`config.mk`:
```
export PLATFORM = asap7
export DESIGN_NAME = vend_ctrl
export DESIGN_NICKNAME = d
export VERILOG_FILES = /design/src/rtl/vend_pkg.sv /design/src/rtl/vend_cmp.sv /design/src/rtl/vend_ctrl.sv
export SDC_FILE = /design/constraint.sdc
export NUM_CORES = 1
export LEC_CHECK = 0
export BUFFER_PORTS_ARGS = -buffer_cell BUFx2_ASAP7_75t_R
export CELL_PAD_IN_SITES_DETAIL_PLACEMENT = 2
export CELL_PAD_IN_SITES_GLOBAL_PLACEMENT = 2
export CORE_ASPECT_RATIO = 1.2
export CORE_UTILIZATION = 40
export CORNER = BC
export CTS_CLUSTER_DIAMETER = 40
export DETAILED_ROUTE_END_ITERATION = 8
export PLACE_DENSITY_LB_ADDON = 0.2
export SYNTH_ARGS = -nofsm -noshare
export SYNTH_HDL_FRONTEND = slang
export SYNTH_SLANG_ARGS = --single-unit
```
`constraint.sdc`:
```
# times in ps, capacitances in fF
create_clock -name i_clk -period 350 [get_ports i_clk]
set_input_delay 70 -clock i_clk [delete_from_list [all_inputs] [get_ports i_clk]]
set_output_delay 70 -clock i_clk [all_outputs]
set_load 0.5 [all_outputs]
```
`src/rtl/vend_pkg.sv`:
```
// Shared types and constants for the vending-machine sequencer.
package vend_pkg;

    // Sequencer states; IDLE always implies zero credit.
    typedef enum logic [1:0] {
        IDLE   = 2'd0,
        ACCUM  = 2'd1,
        VEND   = 2'd2,
        RETURN = 2'd3
    } state_t;

    // Coin values in 5-cent units.
    localparam int unsigned NICKEL_U  = 1;
    localparam int unsigned DIME_U    = 2;
    localparam int unsigned QUARTER_U = 5;

    // Width able to hold the largest single coin value.
    localparam int unsigned COIN_W = 3;

    // Value of the coin presented; only meaningful when exactly one input is high.
    function automatic logic [COIN_W-1:0] coin_units(input logic nickel,
                                                     input logic dime,
                                                     input logic quarter);
        logic [COIN_W-1:0] units;
        units = '0;
        if (nickel) begin
            units = COIN_W'(NICKEL_U);
        end else if (dime) begin
            units = COIN_W'(DIME_U);
        end else if (quarter) begin
            units = COIN_W'(QUARTER_U);
        end
        return units;
    endfunction

endpackage

```
`src/rtl/vend_cmp.sv`:
```
// Credit-versus-price comparator, built as a subtract with borrow-out.
module vend_cmp #(
    parameter int unsigned W           = 4,
    parameter int unsigned PRICE_UNITS = 4
) (
    input  logic [W-1:0] credit,
    output logic         ge,
    output logic         eq
);

    logic [W:0] diff;

    // A clear borrow bit means credit covers the price; zero difference is exact payment.
    always_comb begin
        diff = {1'b0, credit} - (W+1)'(PRICE_UNITS);
        ge   = ~diff[W];
        eq   = (diff == '0);
    end

endmodule

```
`src/rtl/vend_ctrl.sv`:
```
// Vending sequencer: accumulates coin credit, dispenses, then pays change one nickel per cycle.
module vend_ctrl #(
    parameter int unsigned PRICE_UNITS = 4,
    parameter int unsigned SUM_W       = 4
) (
    input  logic             i_clk,
    input  logic             i_rst_n,
    input  logic             i_nickel,
    input  logic             i_dime,
    input  logic             i_quarter,
    input  logic             i_cancel,
    output logic             o_soda,
    output logic             o_change_nickel,
    output logic [SUM_W-1:0] o_change,
    output logic [SUM_W-1:0] o_credit,
    output logic             o_coin_reject,
    output logic             o_busy
);

    import vend_pkg::*;

    localparam int unsigned ADD_W = SUM_W + 1;

    state_t             state_q, state_d;
    logic [SUM_W-1:0]   credit_q, credit_d;
    logic [SUM_W-1:0]   count_q, count_d;
    logic [SUM_W-1:0]   change_q, change_d;
    logic               soda_d, nickel_d, reject_d, busy_d;

    logic [1:0]         coin_cnt;
    logic               coin_one;
    logic               coin_any;
    logic [ADD_W-1:0]   coin_val;
    logic [ADD_W-1:0]   credit_sum;
    logic               cmp_ge;
    logic               cmp_eq;

    vend_cmp #(
        .W           (SUM_W),
        .PRICE_UNITS (PRICE_UNITS)
    ) u_cmp (
        .credit (credit_q),
        .ge     (cmp_ge),
        .eq     (cmp_eq)
    );

    // Coin decode and the widened credit adder.
    always_comb begin
        coin_cnt   = 2'(i_nickel) + 2'(i_dime) + 2'(i_quarter);
        coin_one   = (coin_cnt == 2'd1);
        coin_any   = (coin_cnt != 2'd0);
        coin_val   = ADD_W'(coin_units(i_nickel, i_dime, i_quarter));
        credit_sum = {1'b0, credit_q} + coin_val;
    end

    // Next-state, datapath and registered-output decisions.
    always_comb begin
        state_d  = state_q;
        credit_d = credit_q;
        count_d  = count_q;
        change_d = change_q;
        reject_d = 1'b0;

        case (state_q)
            IDLE: begin
                if (coin_one) begin
                    credit_d = SUM_W'(credit_sum);
                    state_d  = ACCUM;
                end else begin
                    reject_d = coin_any;
                end
            end

            ACCUM: begin
                if (cmp_ge) begin
                    // Price reached: vend takes priority over cancel, and further
                    // coins are refused so credit stays within PRICE_UNITS-1+5.
                    state_d  = VEND;
                    reject_d = coin_any;
                end else if (i_cancel && (credit_q != '0)) begin
                    count_d  = credit_q;
                    change_d = credit_q;
                    credit_d = '0;
                    state_d  = RETURN;
                    reject_d = coin_any;
                end else if (coin_one) begin
                    credit_d = SUM_W'(credit_sum);
                end else begin
                    reject_d = coin_any;
                end
            end

            VEND: begin
                count_d  = credit_q - SUM_W'(PRICE_UNITS);
                change_d = credit_q - SUM_W'(PRICE_UNITS);
                credit_d = '0;
                state_d  = cmp_eq ? IDLE : RETURN;
                reject_d = coin_any;
            end

            RETURN: begin
                count_d  = count_q - SUM_W'(1);
                reject_d = coin_any;
                if (count_q <= SUM_W'(1)) begin
                    state_d = IDLE;
                end
            end

            default: begin
                state_d = IDLE;
            end
        endcase

        soda_d   = (state_d == VEND);
        nickel_d = (state_d == RETURN);
        busy_d   = soda_d | nickel_d;
    end

    // State, datapath and output registers.
    always_ff @(posedge i_clk or negedge i_rst_n) begin
        if (!i_rst_n) begin
            state_q         <= IDLE;
            credit_q        <= '0;
            count_q         <= '0;
            change_q        <= '0;
            o_soda          <= 1'b0;
            o_change_nickel <= 1'b0;
            o_coin_reject   <= 1'b0;
            o_busy          <= 1'b0;
        end else begin
            state_q         <= state_d;
            credit_q        <= credit_d;
            count_q         <= count_d;
            change_q        <= change_d;
            o_soda          <= soda_d;
            o_change_nickel <= nickel_d;
            o_coin_reject   <= reject_d;
            o_busy          <= busy_d;
        end
    end

    assign o_credit = credit_q;
    assign o_change = change_q;

endmodule
```
==> summary.txt, run 1 <==
Route
  – Post-route ant nets: 0
  – Residual DRC: 0
  – Vias/cell: 5.839
  – Wl on M2: 138 um
  – M4 Routed Length: 21 um
  – M3 Wirelength: 187 um
  – Via count of the routed design: 1273
  – Routed wire length: 354 um
  – Iter 0 DRT Violations: 26
  – Detailed-router iteration count before antenna repair: 2
  – Wire per inst: 1.624 um

Floorplan
  – Chip height: 9.290 um
  – Core Footprint: 42.46 um^2
  – Row count: 26
  – Die Span X: 8.075 um
  – Die ar.: 75.02 um^2
  – Starting Density: 0.4172
  – IO Pins: 18

STA
  – Final hold vios: 0
  – Final setup viols: 0
  – Slew Limit Fails: 0
  – Minimum clock period after layout: 237.8 ps
  – Final hold slack: 39.22 ps
  – Sum Neg Setup Slack: 0 ps
  – Fmax: 4205 MHz
  – Tcrit/Tclk final: 0.6794
  – Clock Skew: 2.655 ps
  – Final worst-path setup slack: 112.2 ps
  – Tightest Pin Transition: 91.97 ps
  – Slew headroom: 0.7126
  – RSZ-0062 raised after global routing: false

Critical path
  – R2R Setup Slk: 112 ps
  – Worst path bufs/invs: 1
  – CP delay by family, top: flip-flops
  – Crit end category: register
  – Setup crit start: o_busy
  – CP Data Required Time: 371 ps
  – CP Capture Point: o_change[0]
  – Setup CP Type: register to register
  – Slowest CP cell: DFFASRHQNx1
  – R2R depth: 5
  – Startpoint Class: register
  – Reg2Reg Capture Point: o_change[0]
  – Reg2reg start: o_busy
  – CP max stage delay: 77 ps
  – Crit-path cells: INVx2 > OR4x2 > AO21x1 > NAND2x1 > OA21x2
  – Worst path depth: 5
  – Crit path max fanout: 12
  – Worst EP arrival: 259 ps

Global routing
  – Vias in the first global route: 1287
  – First-pass GRT wire length: 601 um
  – Total gr overflow: 0
  – Largest net degree at the start of global routing: 18
  – GR Util All Layers: 0.06282

Cells and area
  – Layout Nets: 174
  – Multi-input gate area: 9.390 um^2
  – Register area: 6.444 um^2
  – Antenna diodes: 0
  – Share of layout cells above drive strength 1: 0.3133
  – Fill cells: 306
  – Area grow syn2layout: 17.28%

Synth
  – Synth area leaders: DFFASRHQNx1, AO21x1, INVx1
  – Post-synthesis sequential area ratio: 0.3638
  – Async SR Flop Fraction: 1.000
  – Cell with the most instances after synthesis: INVx1
  – Cell variety after synth: 35
  – Area leader, netlist: DFFASRHQNx1
  – Main synth FF type: DFFASRHQNx1
  – Yosys top cell area share: 0.3638
  – #FFs+latches synth: 17
  – Ys Warns: 1
  – Top cells by count, synth: INVx1, DFFASRHQNx1, AO21x1
  – Cells after synthesis: 138
  – Netlist Area Pre-Place: 17.72 um^2
  – Avg Cell Area, Syn: 0.1284 um^2

Placed design
  – # port buffers: 17
  – Global placement routability congestion: 0.5007
  – Dpl hpwl: 285.3 um
  – Pre-CTS setup slack: 86.07 ps

Pwr
  – Pwr/cell area: 27350 nW/um^2
  – LEAKAGE: 10.18 nW
  – Maximum VDD drop: 3.918 mV

Clocking
  – CTS tree: done
  – Hold Buf Count CTS: 0
  – Worst-case clock buffer depth: 2
  – Post-CTS setup buffers: 0
  – CTS sink count: 17
  – Number of H-tree levels: 1
  – Post_cts resized: 0
  – Num CTS Buffers: 3
  – Clock Pin Slew Worst Setup and Hold Paths: 24 ps
  – Clock Latency Late Sink: 33 ps
  – Root buffer cell: BUFx2

Status
  – Status: finished clean

Min path
  – HP Class: primary input to async pin

Run
  – Max Cap Violations: 0
-- power breakdown --
part	switching [mW]	total (mW)	internal [mW]	leakage, nW
sequential	0.0609	0.185	0.124	1.94
clock	0.0244	0.0553	0.0309	0.359
combinational	0.150	0.328	0.178	7.88
-- layout make-up --
type / count / area share
tap: 52 / 0.07298
tie: 17 / 0.03579
inverter: 22 / 0.04772
sequential: 17 / 0.3102
multi-input combinational: 89 / 0.4519
clock buffer: 4 / 0.02175
timing repair buffer: 17 / 0.05965
-- worst register-to-register path, stage by stage (launching register included) --
cell,delay (ps)
DFFASRHQNx1,77
INVx2,31
OR4x2,44
AO21x1,39
NAND2x1,18
OA21x2,18
-- kinds of logic after synthesis --
logic type                 count (synthesis)  share of synthesized area
other                                      1                   0.002469
xor gates and xnor gates                   5                    0.04527
buffers and inverters                     31                     0.1037
and+or+nand+nor                           47                     0.2461
AOI/OAI and AO/OA                         35                     0.2198
DFF                                       17                     0.3638
adders and majority gates                  2                    0.01893
-- sequential cells by signal, summed over array words and instances, names as in the netlist --
signal	cells
count_q	4
o_busy	1
o_change	4
o_change_nickel	1
o_coin_reject	1
o_credit	4
o_soda	1
state_q	1
-- layout by cell type, fill, tap and decap left out, types with 2 or more instances in the layout --
master | netlist | routed
INVx1 | 20 | 20
BUFx2 | 5 | 20
DFFASRHQNx1 | 17 | 17
TIEHIx1 | 1 | 17
AO21x1 | 14 | 14
NAND2x1 | 8 | 8
AND3x1 | 8 | 8
NOR2x1 | 8 | 8
OR3x1 | 7 | 7
OA21x2 | 6 | 6
OR2x2 | 5 | 5
AND2x2 | 4 | 4
XOR2x2 | 3 | 3
OAI21x1 | 3 | 3
INVx2 | 2 | 2
AND4x1 | 2 | 2
AOI21x1 | 2 | 2
AO221x1 | 2 | 2
XNOR2x2 | 2 | 2
OA211x2 | 2 | 2
AOI211x1 | 2 | 2
-- worst min path at each step --
stage | startpoint | endpoint | slack [ps]
floorplan | count_q[3] | count_q[3] | 45
global placement | count_q[3] | count_q[3] | 47
detailed placement | count_q[3] | count_q[3] | 47
CTS | i_rst_n | o_change[1] | 41
global route | i_rst_n | o_credit[0] | 38
finish | i_rst_n | o_coin_reject | 39
-- metal layers --
metal  share of wire  vias up  track usage
M1                 -      495            -
M2              0.39      714       0.1289
M3              0.53       54       0.1408
M4             0.059       10      0.01574
M5             0.020        0      0.01664
M6                 0        0            0
M7                 0        -            0
-- per-stage QoR --
| stage | std cells | power, mW | area [um^2] | util |
|---|---|---|---|---|
| detailed placement | 214 | 0.5169 | 20.32 | 0.4787 |
| floorplan | 154 | 0.4776 | 18.41 | - |
| finish | 218 | 0.5682 | 20.78 | 0.4894 |
| CTS | 218 | 0.5719 | 20.78 | 0.4894 |
| global placement | 214 | 0.5098 | 20.32 | 0.4787 |
| global route | 218 | 0.5922 | 20.78 | 0.4894 |
Power figures use the tool's default switching activity.
==> inputs of run 2 (changes only) <==
CORE_UTILIZATION = 34   (was 40)
clock period = 194 ps   (was 350 ps; I/O delays follow)
==> summary.txt, run 2 (synthesized netlist as in run 1, its figures left out) <==
Critical path
  – CP Data Required Time: 218 ps
  – Crit end category: register
  – Worst path depth: 8
  – Crit-path cells: INVx2 > AND2x4 > FAx1 > OR2x2 > OR2x2 > AO21x1 > AO21x1 > AO21x2
  – Slowest CP cell: DFFASRHQNx1
  – CP Capture Point: o_credit[3]
  – R2R depth: 8
  – Reg2reg start: o_credit[0]
  – Reg2Reg Capture Point: o_credit[3]
  – Setup crit start: o_credit[0]
  – Crit path max fanout: 3
  – Worst path bufs/invs: 1
  – R2R Setup Slk: -2 ps
  – Worst EP arrival: 220 ps
  – CP delay by family, top: flip-flops
  – Startpoint Class: register
  – CP max stage delay: 53 ps
  – Setup CP Type: register to register

Clocking
  – Root buffer cell: BUFx2
  – Clock Pin Slew Worst Setup and Hold Paths: 26 ps
  – Num CTS Buffers: 3
  – Worst-case clock buffer depth: 2
  – CTS sink count: 17
  – Number of H-tree levels: 1
  – Clock Latency Late Sink: 35 ps
  – CTS tree: done

Route
  – Iter 0 DRT Violations: 15
  – Routed wire length: 412 um
  – Residual DRC: 0
  – Post-route ant nets: 0
  – Vias/cell: 5.708
  – Wire per inst: 1.695 um
  – Via count of the routed design: 1387
  – Detailed-router iteration count before antenna repair: 2

STA
  – Final setup viols: 2
  – Clock Skew: 3.718 ps
  – Tightest Pin Transition: 61.06 ps
  – Fmax: 5100 MHz
  – Tcrit/Tclk final: 1.011
  – Final worst-path setup slack: -2.070 ps
  – Final hold vios: 0
  – RSZ-0062 raised after global routing: true
  – Final hold slack: 7.648 ps
  – Slew headroom: 0.8092
  – Slew Limit Fails: 0
  – Minimum clock period after layout: 196.1 ps

Pwr
  – Maximum VDD drop: 5.742 mV
  – LEAKAGE: 12.28 nW
  – Total chip power: 1.125 mW
  – Pwr/cell area: 48930 nW/um^2

Placed design
  – Dpl hpwl: 331.9 um
  – Pre-CTS setup slack: -20.78 ps
  – Global placement routability congestion: 0.4941
  – # port buffers: 17

Floorplan
  – Die Span X: 8.589 um
  – Row count: 28
  – Core Footprint: 49.40 um^2
  – Die ar.: 85.09 um^2
  – Chip height: 9.907 um
  – IO Pins: 18
  – Starting Density: 0.3586

Cells and area
  – Antenna diodes: 0
  – Multi-input gate area: 9.448 um^2
  – Most frequent cells in the layout: BUFx2, INVx1, BUFx3
  – Area grow syn2layout: 29.79%
  – Layout Nets: 195
  – Register area: 6.444 um^2
  – Fill cells: 353
  – Most common cell after layout, fill and taps aside: BUFx2
  – Share of layout cells above drive strength 1: 0.4011

Status
  – Failing checks: setup timing
  – Status: finished with violations

Global routing
  – Largest net degree at the start of global routing: 18
  – Vias in the first global route: 1436
  – GR Util All Layers: 0.06235
  – First-pass GRT wire length: 676 um
  – Total gr overflow: 0

Run
  – Max Cap Violations: 0

Min path
  – HP Class: primary input to async pin
run 2: changes by cell type in the layout (fill, tap and decap cells not counted):
| cell | change |
|---|---|
| INVx1 | -2 |
| INVx2 | +2 |
| BUFx3 | +18 |
| AND2x2 | -1 |
| BUFx6f | +3 |
| AND2x4 | +1 |
run 2: timing repair:
action / 4_1_cts / 5_1_grt
setup buffers: 1 / 1
pin swaps: 3 / 0
setup endpoints to repair: 2 / 2
hold buffers: 0 / 0
resized for setup: 1 / 0
run 2: final cells by class:
class	instances	area share
multi-input cells	89	0.4109
tie cells	17	0.03234
flip-flops and latches	17	0.2803
inverters	22	0.04439
repair buffers	38	0.1414
well taps	56	0.07102
clock buffers	4	0.01966
run 2: worst reg2reg max path: cells and delay by family (launching register included):
family | cells | stage delay (ps)
AND/OR/NAND/NOR | 3 | 53
adder cells (fa/ha/maj) | 1 | 24
AO/OA/AOI/OAI | 3 | 45
buffers and inverters | 1 | 11
flip-flops | 1 | 53
run 2: through the flow:
stage | area, um^2 | utilization | setup TNS, ps | cells
final | 22.99 | 0.4655 | -3.245 | 243
after detailed placement | 22.31 | 0.4516 | -40.05 | 237
after floorplan | 18.82 | - | -7.678 | 154
after CTS | 22.91 | 0.4637 | 0 | 242
after global routing | 22.99 | 0.4655 | -12.10 | 243
after global placement | 22.31 | 0.4516 | -23.89 | 237
run 2: how the worst min path moves through the flow:
stage | endpoint | slack [ps] | depth (start not counted)
finish | o_change[0] | 8 | 1
global route | o_change[1] | 8 | 1
CTS | o_change[1] | 8 | 1
detailed placement | o_change[1] | 47 | 1
global placement | o_change[1] | 47 | 1
floorplan | count_q[0] | 22 | 0
run 2: where the power goes:
group / switching, mW / internal, mW / leakage, nW
clock: 0.0461 / 0.0557 / 0.359
combinational: 0.354 / 0.396 / 9.98
sequential: 0.0505 / 0.223 / 1.94
run 2: per-layer routing:
layer  part of all wire  track usage  wire, um
M3                 0.56       0.1438       230
M5                0.024      0.01913        10
M7                    0            0         0
M6                    0            0         0
M2                 0.36       0.1231       149
M4                0.051      0.01326        21
